--- src/rtl/segment_pkg.sv ---
// Shared display constants: default scan timing, digit-count limits, scan FSM encoding.
package segment_pkg;

  localparam int unsigned DEF_N_DIGITS    = 4;
  localparam int unsigned DEF_SCAN_DIV    = 100000;
  localparam int unsigned DEF_DEAD_CYCLES = 16;

  localparam int unsigned MIN_DIGITS = 2;
  localparam int unsigned MAX_DIGITS = 8;

  // Scan FSM encoding, kept as plain constants for compatibility with older consumers
  localparam logic [0:0] ST_DEAD = 1'b0;
  localparam logic [0:0] ST_SHOW = 1'b1;

endpackage

--- src/rtl/scan_timer.sv ---
// Per-slot timebase: free-running slot counter plus the DEAD/SHOW phase decode.
module scan_timer
  import segment_pkg::*;
#(
  parameter int unsigned SCAN_DIV    = DEF_SCAN_DIV,
  parameter int unsigned DEAD_CYCLES = DEF_DEAD_CYCLES
) (
  input  logic clk,
  input  logic rst,
  output logic slot_wrap,
  output logic dead_end,
  output logic in_dead
);

  localparam int unsigned    CW        = (SCAN_DIV > 1) ? $clog2(SCAN_DIV) : 1;
  localparam logic [CW-1:0]  CNT_LAST  = CW'(SCAN_DIV - 1);
  localparam logic [CW-1:0]  DEAD_LAST = CW'(DEAD_CYCLES - 1);

  logic [CW-1:0] cnt;
  logic [0:0]    state;

  // slot_wrap/dead_end flag the edge that leaves the last cycle of the slot / dead window
  assign slot_wrap = (cnt == CNT_LAST);
  assign dead_end  = (cnt == DEAD_LAST);
  assign in_dead   = (state == ST_DEAD);

  // Slot counter: 0..SCAN_DIV-1, then back to 0
  always_ff @(posedge clk or posedge rst) begin
    if (rst)            cnt <= '0;
    else if (slot_wrap) cnt <= '0;
    else                cnt <= cnt + 1'b1;
  end

  // Phase FSM: every slot opens dark, lights once the dead window has elapsed
  always_ff @(posedge clk or posedge rst) begin
    if (rst)            state <= ST_DEAD;
    else if (slot_wrap) state <= ST_DEAD;
    else if (dead_end)  state <= ST_SHOW;
  end

endmodule

--- src/rtl/segment_scan_controller.sv ---
// Multiplexed seven-segment scan controller with double-buffered digits,
// frame-aligned commit and leading-zero blanking. hex_out feeds an external decoder.
module segment_scan_controller
  import segment_pkg::*;
#(
  parameter int unsigned N_DIGITS    = DEF_N_DIGITS,
  parameter int unsigned SCAN_DIV    = DEF_SCAN_DIV,
  parameter int unsigned DEAD_CYCLES = DEF_DEAD_CYCLES
) (
  input  logic                  clk,
  input  logic                  rst,
  input  logic                  load,
  input  logic [4*N_DIGITS-1:0] digits_in,
  input  logic [N_DIGITS-1:0]   dp_in,
  input  logic                  blank_lz,
  output logic [3:0]            hex_out,
  output logic                  dp_out,
  output logic [N_DIGITS-1:0]   digit_en_n,
  output logic                  commit
);

  if (N_DIGITS < MIN_DIGITS || N_DIGITS > MAX_DIGITS) begin : g_bad_digits
    $error("segment_scan_controller: N_DIGITS out of range");
  end

  localparam int unsigned            IW       = $clog2(N_DIGITS);
  localparam logic [IW-1:0]          IDX_LAST = IW'(N_DIGITS - 1);
  localparam logic [N_DIGITS-1:0]    ONE_HOT0 = N_DIGITS'(1);

  logic                slot_wrap, dead_end, in_dead;
  logic [IW-1:0]       idx, idx_nxt;
  logic                frame_wrap, do_commit, dead_nxt, run;
  logic                pending;
  logic [3:0]          shadow_hex  [N_DIGITS];
  logic [3:0]          active_hex  [N_DIGITS];
  logic [3:0]          act_hex_nxt [N_DIGITS];
  logic [N_DIGITS-1:0] shadow_dp, active_dp, act_dp_nxt, blank;

  scan_timer #(
    .SCAN_DIV    (SCAN_DIV),
    .DEAD_CYCLES (DEAD_CYCLES)
  ) u_scan_timer (
    .clk       (clk),
    .rst       (rst),
    .slot_wrap (slot_wrap),
    .dead_end  (dead_end),
    .in_dead   (in_dead)
  );

  // Post-edge view of index, phase and active buffer: outputs are registered from
  // these so they change on the very edge that enters the new state.
  always_comb begin
    frame_wrap  = slot_wrap && (idx == IDX_LAST);
    do_commit   = frame_wrap && pending;
    idx_nxt     = idx;
    if (slot_wrap) idx_nxt = (idx == IDX_LAST) ? '0 : idx + 1'b1;
    dead_nxt    = slot_wrap || (in_dead && !dead_end);
    act_dp_nxt  = do_commit ? shadow_dp : active_dp;
    for (int unsigned k = 0; k < N_DIGITS; k++)
      act_hex_nxt[k] = do_commit ? shadow_hex[k] : active_hex[k];
  end

  // Leading-zero blanking: a zero, dp-less run from the top digit down; digit 0 never blanks
  always_comb begin
    blank = '0;
    run   = blank_lz;
    for (int unsigned k = N_DIGITS - 1; k >= 1; k--) begin
      run      = run && (act_hex_nxt[k] == 4'h0) && !act_dp_nxt[k];
      blank[k] = run;
    end
  end

  // Digit index advances once per slot
  always_ff @(posedge clk or posedge rst) begin
    if (rst) idx <= '0;
    else     idx <= idx_nxt;
  end

  // Shadow/active buffers; a load on the commit edge lands in shadow and stays pending
  always_ff @(posedge clk or posedge rst) begin
    if (rst) begin
      pending   <= 1'b0;
      shadow_dp <= '0;
      active_dp <= '0;
      for (int unsigned k = 0; k < N_DIGITS; k++) begin
        shadow_hex[k] <= '0;
        active_hex[k] <= '0;
      end
    end else begin
      active_dp <= act_dp_nxt;
      for (int unsigned k = 0; k < N_DIGITS; k++)
        active_hex[k] <= act_hex_nxt[k];
      if (load) begin
        pending   <= 1'b1;
        shadow_dp <= dp_in;
        for (int unsigned k = 0; k < N_DIGITS; k++)
          shadow_hex[k] <= digits_in[4*k +: 4];
      end else if (do_commit) begin
        pending <= 1'b0;
      end
    end
  end

  // Registered display outputs for the state being entered
  always_ff @(posedge clk or posedge rst) begin
    if (rst) begin
      digit_en_n <= '1;
      dp_out     <= 1'b1;
      hex_out    <= '0;
      commit     <= 1'b0;
    end else begin
      commit  <= do_commit;
      hex_out <= act_hex_nxt[idx_nxt];
      if (dead_nxt || blank[idx_nxt]) begin
        digit_en_n <= '1;
        dp_out     <= 1'b1;
      end else begin
        digit_en_n <= ~(ONE_HOT0 << idx_nxt);
        dp_out     <= ~act_dp_nxt[idx_nxt];
      end
    end
  end

endmodule

--- config.mk ---
export PLATFORM = asap7
export DESIGN_NAME = segment_scan_controller
export DESIGN_NICKNAME = d
export VERILOG_FILES = /design/src/rtl/segment_pkg.sv /design/src/rtl/scan_timer.sv /design/src/rtl/segment_scan_controller.sv
export SDC_FILE = /design/constraint.sdc
export NUM_CORES = 1
export LEC_CHECK = 0
export CORE_UTILIZATION = 60
export CORNER = BC
export DETAILED_ROUTE_END_ITERATION = 10
export DONT_BUFFER_PORTS = 1
export GPL_TIMING_DRIVEN = 0
export PLACE_DENSITY = 0.75
export SETUP_SLACK_MARGIN = 50.0
export SKIP_CTS_REPAIR_TIMING = 1
export SLEW_MARGIN = 5
export SYNTH_ARGS = -nofsm -noshare
export SYNTH_HDL_FRONTEND = slang
export SYNTH_SLANG_ARGS = --single-unit
--- constraint.sdc ---
# times in ps, capacitances in fF
create_clock -name clk -period 630 [get_ports clk]
set_input_delay 189 -clock clk [delete_from_list [all_inputs] [get_ports clk]]
set_output_delay 189 -clock clk [all_outputs]
set_load 2 [all_outputs]
==> results of run 1 <==
-- final timing paths --
kind	start	endpoint	slack, ps
min in group asynchronous	rst	u_scan_timer.cnt[0]	151
worst max-delay path	hex_out[2]	hex_out[2]	342
worst min-delay path	active_hex[15]	active_hex[15]	39
worst max register to register	u_scan_timer.cnt[0]	u_scan_timer.cnt[16]	354
max in group asynchronous	rst	shadow_hex[3]	412
worst min register to register	active_hex[15]	active_hex[15]	39
-- placed cells by master, fill, tap and decap left out, drive strengths merged --
cell type  count
AOI211         2
OA211          7
AND3          29
AO21           5
XNOR2          2
OR5            3
AND2           4
OR3            7
XOR2           9
OR4           14
AOI21         11
OA21          32
NAND2         30
AND5           3
NOR3           2
TIEHI         71
NOR2          10
DFFASRHQN     71
OAI21          6
OR2            6
INV           32
AND4          10
BUF           27
-- area by class of cell --
| class | count | area (um^2) |
|---|---|---|
| fill | 413 | 24.3 |
| inverter | 31 | 1.40 |
| buffer | 14 | 1.06 |
| clock inverter | 1 | 0.0729 |
| clock buffer | 12 | 1.08 |
| multi-input combinational | 192 | 19.7 |
| tie | 71 | 3.11 |
| timing repair buffer | 1 | 0.321 |
| tap | 66 | 1.92 |
| sequential | 71 | 26.9 |
-- cell families after synthesis --
group	Yosys count
compound gates	63
xor+xnor	11
buf+inv	45
flops	71
other cells	1
simple gates	118
-- through the flow --
stage	utilization (%)	instance area, um^2	std cells
after floorplan	-	52.1	379
after global placement	67.7	54.1	445
after detailed placement	68.1	54.4	446
after CTS	69.6	55.5	459
after global routing	69.6	55.5	459
final	69.6	55.5	459
-- power groups by stage --
stage	Clock, uW	Combinational [uW]	Sequential, uW
floorplan	0	16.3	125
global placement	0	17.3	125
detailed placement	0	18.5	125
CTS	90.8	18.5	121
global route	96.4	19.8	122
finish	90.2	18.6	121
-- flip-flops by register name, indices dropped and copies added (netlist names) --
signal	count
u_scan_timer.state	1
idx	2
commit	1
pending	1
dp_out	1
hex_out	4
shadow_dp	4
digit_en_n	4
active_dp	4
active_hex	16
shadow_hex	16
u_scan_timer.cnt	17
-- metal layers --
metal / vias to the layer above / global-route usage, % / part of all wire (%)
M4: 23 / 2.92 / 11
M2: 1785 / 22.8 / 40
M7: - / 0 / 0
M1: 1150 / - / -
M3: 195 / 16.4 / 47
M5: 0 / 3.00 / 2.7
M6: 0 / 0 / 0
==> summary.md, run 1 <==
| Metric | Value |
|---|---|
| Setup TNS | 0 ps |
| Share of cells above drive strength 1 | 23.4% |
| Largest family of logic cells by synthesized area | simple AND/OR/NAND/NOR gates |
| Ys async rst share | 100% |
| Max-cap violations | 0 |
| P_sw | 70.3 uW |
| Top FF cell, synth | DFFASRHQNx1 |
| Grt ovf | 0 |
| Final setup violation count | 0 |
| Crit end category | output pin |
| Req. time, crit path | 441 ps |
| Core area | 79.9 um^2 |
| Pins Over Slew Limit | 0 |
| Iteration-0 DRC Markers | 135 |
| Simple-gate share of the synthesized area | 22.5% |
| Top delay family on crit path | flip-flops |
| Adder-cell share of the synthesized area | 0% |
| Total power | 230 uW |
| Switch share | 30.6% |
| Worst vdd ir | 1.05 mV |
| Power Density | 4140 mW/mm^2 |
| Worst-path cell chain | INVx1 |
| P_leak | 0.0258 uW |
| Clk root buf | BUFx2 |
| Antenna Nets Post-Route | 0 |
| Setup ws final | 342 ps |
| #FFs+latches synth | 71 |
| Vias in the first global route | 2859 |
| Clock net sink count | 71 |
| TritonRoute pass-1 iters | 3 |
| Xor-xnor portion of the synthesized cell area | 3.59% |
| Tightest Hold Check Type | reg -> reg |
| R2R depth | 6 |
| Period Utilization, post-route | 45.7% |
| H-tree levels | 3 |
| Leading area contributor after synthesis | DFFASRHQNx1 |
| Pin count of the biggest net entering global routing | 38 |
| I/O Pins | 34 |
| Status | finished clean |
| Final hold viol count | 0 |
| CP peak stage delay | 42 ps |
| First-pass GRT wire length | 1.41 mm |
| Sequential Power Share | 52.7% |
| Area growth syn-to-layout | 13.2% |
| NumNets Final | 415 |
| Clock network power share | 39.2% |
| Crit path buf inv count | 1 |
| DIE AREA | 122 um^2 |
| M4 WL post-DR | 93 um |
| M2 WL | 345 um |
| Worst-path fanout max | 1 |
| Startpoint types | register |
| N_diodes | 0 |
| Routed WL | 866 um |
| Count leader, synth | DFFASRHQNx1 |
| Worst skew pair latency | 46 ps |
| Maximum clock frequency | 3.47 GHz |
| Synth cell count leaders | DFFASRHQNx1, OA21x2, AND3x1, INVx1, NAND2x1 |
| Crit-path slowest cell | DFFASRHQNx1 |
| Synth area leaders | DFFASRHQNx1, OA21x2, AND3x1 |
| Starting Density | 61.4% |
| Unrepaired setup endpoints after global routing | no |
| Synth top area share | 54.8% |
| Yosys warning count | 1 |
| Part of the power in combinational logic | 8.1% |
| Crit path kind | reg -> out |
| GRT Overall Usage | 9.07% |
| CTS Buf Count | 9 |
| Maximum clock insertion buffer count | 2 |
| Mapped Area | 49.1 um^2 |
| Die Y | 11.0 um |
| Syn Area/Cell | 0.159 um^2 |
| Unique masters post-synth | 26 |
| CTS tree | done |
| Synth Instances | 309 |
| GPL Wtd Cong | 0.539 |
| DIE WIDTH | 11.0 um |
| Area fraction in compound gates after synthesis | 14.0% |
| Post-Place Worst Slack | 351 ps |
| CP Depth | 1 |
| Pint | 160 uW |
| Rows | 33 |
| Min Tclk post-route | 288 ps |
| Port Buf Inserts | 0 |
| Total number of vias | 3153 |
| Post-route DRC | 0 |
| Seq/Total Area, Yosys | 54.8% |
| M3 wire len | 404 um |
| CTS clk-pin slew, worst paths | 25 ps |
| Critical Path AT | 99 ps |
| Post-Route Skew | 4.50 ps |
| Post-DP HPWL | 645 um |
| Actual slew at the worst max-slew pin | 133 ps |
| Slew HR | 58.5% |
| Worst hold stages | 1 |
| Avg WL per Cell | 1.89 um |
| Vias/cell | 6.87 |
| Worst hold margin | 38.8 ps |
Power figures use the tool's default switching activity.
==> run 2: changes to the inputs <==
Clock period 630 ps to 300 ps, I/O delays scaled along.
==> run 2 against run 1 <==
- via count up 2.5%
- die area unchanged
- clock skew down 0.42 ps
- first-iteration DRC count down 33%
- global-route usage down 0.35 points
- count of clock-buffer cells in the layout unchanged
- hold slack worse by 0.76 ps
- largest cell class unchanged
==> summary.md, run 2 (same netlist as run 1, synthesis figures left out) <==
| Metric | Value |
|---|---|
| DIE AREA | 122 um^2 (unchanged) |
| Area growth syn-to-layout | 17.1% |
| Flop2flop setup slack | 47 ps (-307 ps) |
| Core area | 79.9 um^2 (unchanged) |
| P_leak | 0.0291 uW (+13%) |
| Routed WL | 863 um (-0.35%) |
| Share of cells above drive strength 1 | 27.7% (+4.3 points) |
| Iteration-0 DRC Markers | 90 (-33%) |
| N_diodes | 0 (unchanged) |
| CTS Buf Count | 9 (unchanged) |
| Maximum clock insertion buffer count | 2 (unchanged) |
| CTS clk-pin slew, worst paths | 27 ps (+2 ps) |
| Slew HR | 15.8% (-43 points) |
| Crit path capture | u_scan_timer.cnt[16] |
| Top flop regs | u_scan_timer.cnt x17, active_hex x16, shadow_hex x16 |
| Rows | 33 (unchanged) |
| Final hold viol count | 0 (unchanged) |
| Clock net sink count | 71 (unchanged) |
| Vias/cell | 6.76 (-1.5%) |
| Core Util, Final | 71.9% (+2.4 points) |
| Power Density | 9080 mW/mm^2 (+120%) |
| Worst-path fanout max | 4 (+3) |
| Period Utilization, post-route | 84.4% |
| Pin count of the biggest net entering global routing | 72 (+89%) |
| Crit end category | register |
| Min Tclk post-route | 253 ps |
| Max-cap violations | 0 (unchanged) |
| Post-Place Worst Slack | 35.0 ps (-316 ps) |
| Req. time, crit path | 334 ps (-107 ps) |
| GRT Overall Usage | 8.72% (-0.35 points) |
| Avg WL per Cell | 1.81 um (-4.3%) |
| GPL Wtd Cong | 0.545 (+1.1%) |
| I/O Pins | 34 (unchanged) |
| Worst-path cell chain | OR5x1 > OR5x1 > OR4x1 > OR4x1 > XOR2x2 > AND2x2 |
| Unrepaired setup endpoints after global routing | yes |
| Most frequent cells in the layout | DFFASRHQNx1, TIEHIx1, OA21x2 |
| Crit-path slowest cell | DFFASRHQNx1 |
| Worst skew pair latency | 47 ps (about the same) |
| NumNets Final | 431 (+3.9%) |
| Post-Route Skew | 4.08 ps (-0.419 ps) |
| Setup ws final | 46.7 ps (-295 ps) |
| Actual slew at the worst max-slew pin | 269 ps (+136 ps) |
| Worst flop-to-flop path endpoint | u_scan_timer.cnt[16] |
| FF-to-FF Start | u_scan_timer.cnt[4] |
| Post-route DRC | 0 (unchanged) |
| Top delay family on crit path | simple AND/OR/NAND/NOR gates |
| TritonRoute pass-1 iters | 4 (+1) |
| Worst vdd ir | 3.12 mV (+200%) |
| Total power | 522 uW (+130%) |
| Pins Over Slew Limit | 0 (unchanged) |
| Area after DPL | 54.1 um^2 (-0.59%) |
| Max FFs per register | 17 (unchanged) |
| Die Y | 11.0 um (unchanged) |
| CP startpoint | u_scan_timer.cnt[4] |
| H-tree levels | 3 (unchanged) |
| Total number of vias | 3233 (+2.5%) |
| CP Depth | 6 (+5) |
| Starting Density | 61.4% (unchanged) |
| Startpoint types | register |
| Vias in the first global route | 2843 (-0.56%) |
| Grt ovf | 0 (unchanged) |
| Setup TNS | 0 ps (unchanged) |
| Crit path kind | reg -> reg |
| Final setup violation count | 0 (unchanged) |
| DIE WIDTH | 11.0 um (unchanged) |
| Clk root buf | BUFx2 |
| Critical Path AT | 287 ps (+188 ps) |
| Maximum clock frequency | 3.95 GHz |
| CTS tree | done |
| Port Buf Inserts | 0 (unchanged) |
| Antenna Nets Post-Route | 0 (unchanged) |
| Design Area, Final | 57.4 um^2 (+3.4%) |
| R2R depth | 6 (unchanged) |
| Top reg by flops | u_scan_timer.cnt |
| Crit path buf inv count | 0 (-1) |
| Status | finished clean |
| First-pass GRT wire length | 1.36 mm (-3.2%) |
| CP peak stage delay | 55 ps (+13 ps) |
| Tightest Hold Check Type | reg -> reg |
| Post-DP HPWL | 623 um (-3.3%) |
## run 2: cell count changes in the layout (fill, tap and decap cells not counted), sizes merged
cell  change
BUF      +16
INV       +3
## run 2: metal layers
metal | vias to the layer above | wire, um | GRT usage [%]
M4 | 23 | 97 | 3.29
M7 | - | 0 | 0
M1 | 1185 | - | -
M3 | 217 | 404 | 15.8
M5 | 0 | 23 | 2.87
M6 | 0 | 0 | 0
M2 | 1808 | 338 | 21.4
## run 2: final cells by class
type                       instances  area (um^2)
inverter                          31         1.40
timing repair buffer              17         1.55
buffer                            14         1.24
tie                               71         3.11
sequential                        71         26.9
clock buffer                      12         1.24
multi-input combinational        192         19.8
clock inverter                     4        0.321
tap                               66         1.92
fill                             434         22.4
## run 2: worst min-delay path by stage
| stage | slack [ps] | cells after the start | startpoint | to |
|---|---|---|---|---|
| finish | 38 | 1 | active_hex[15] | active_hex[15] |
| global route | 39 | 1 | digits_in[2] | shadow_hex[14] |
| CTS | 39 | 1 | active_hex[15] | active_hex[15] |
| detailed placement | 39 | 1 | active_hex[15] | active_hex[15] |
| global placement | 38 | 1 | active_hex[15] | active_hex[15] |
| floorplan | 36 | 1 | active_hex[12] | active_hex[12] |
## run 2: power by group
group | switching, uW | leakage [uW] | total (uW) | internal (uW)
combinational | 24.7 | 0.0202 | 37.1 | 12.4
sequential | 8.70 | 0.00780 | 255 | 246
clock | 129 | 0.00115 | 230 | 100
## run 2: per-stage QoR
stage               std cells  hold WS (ps)
floorplan                 379          36.4
CTS                       461          38.6
global route              478          39.1
global placement          445          38.4
detailed placement        445          38.7
finish                    478          38.1
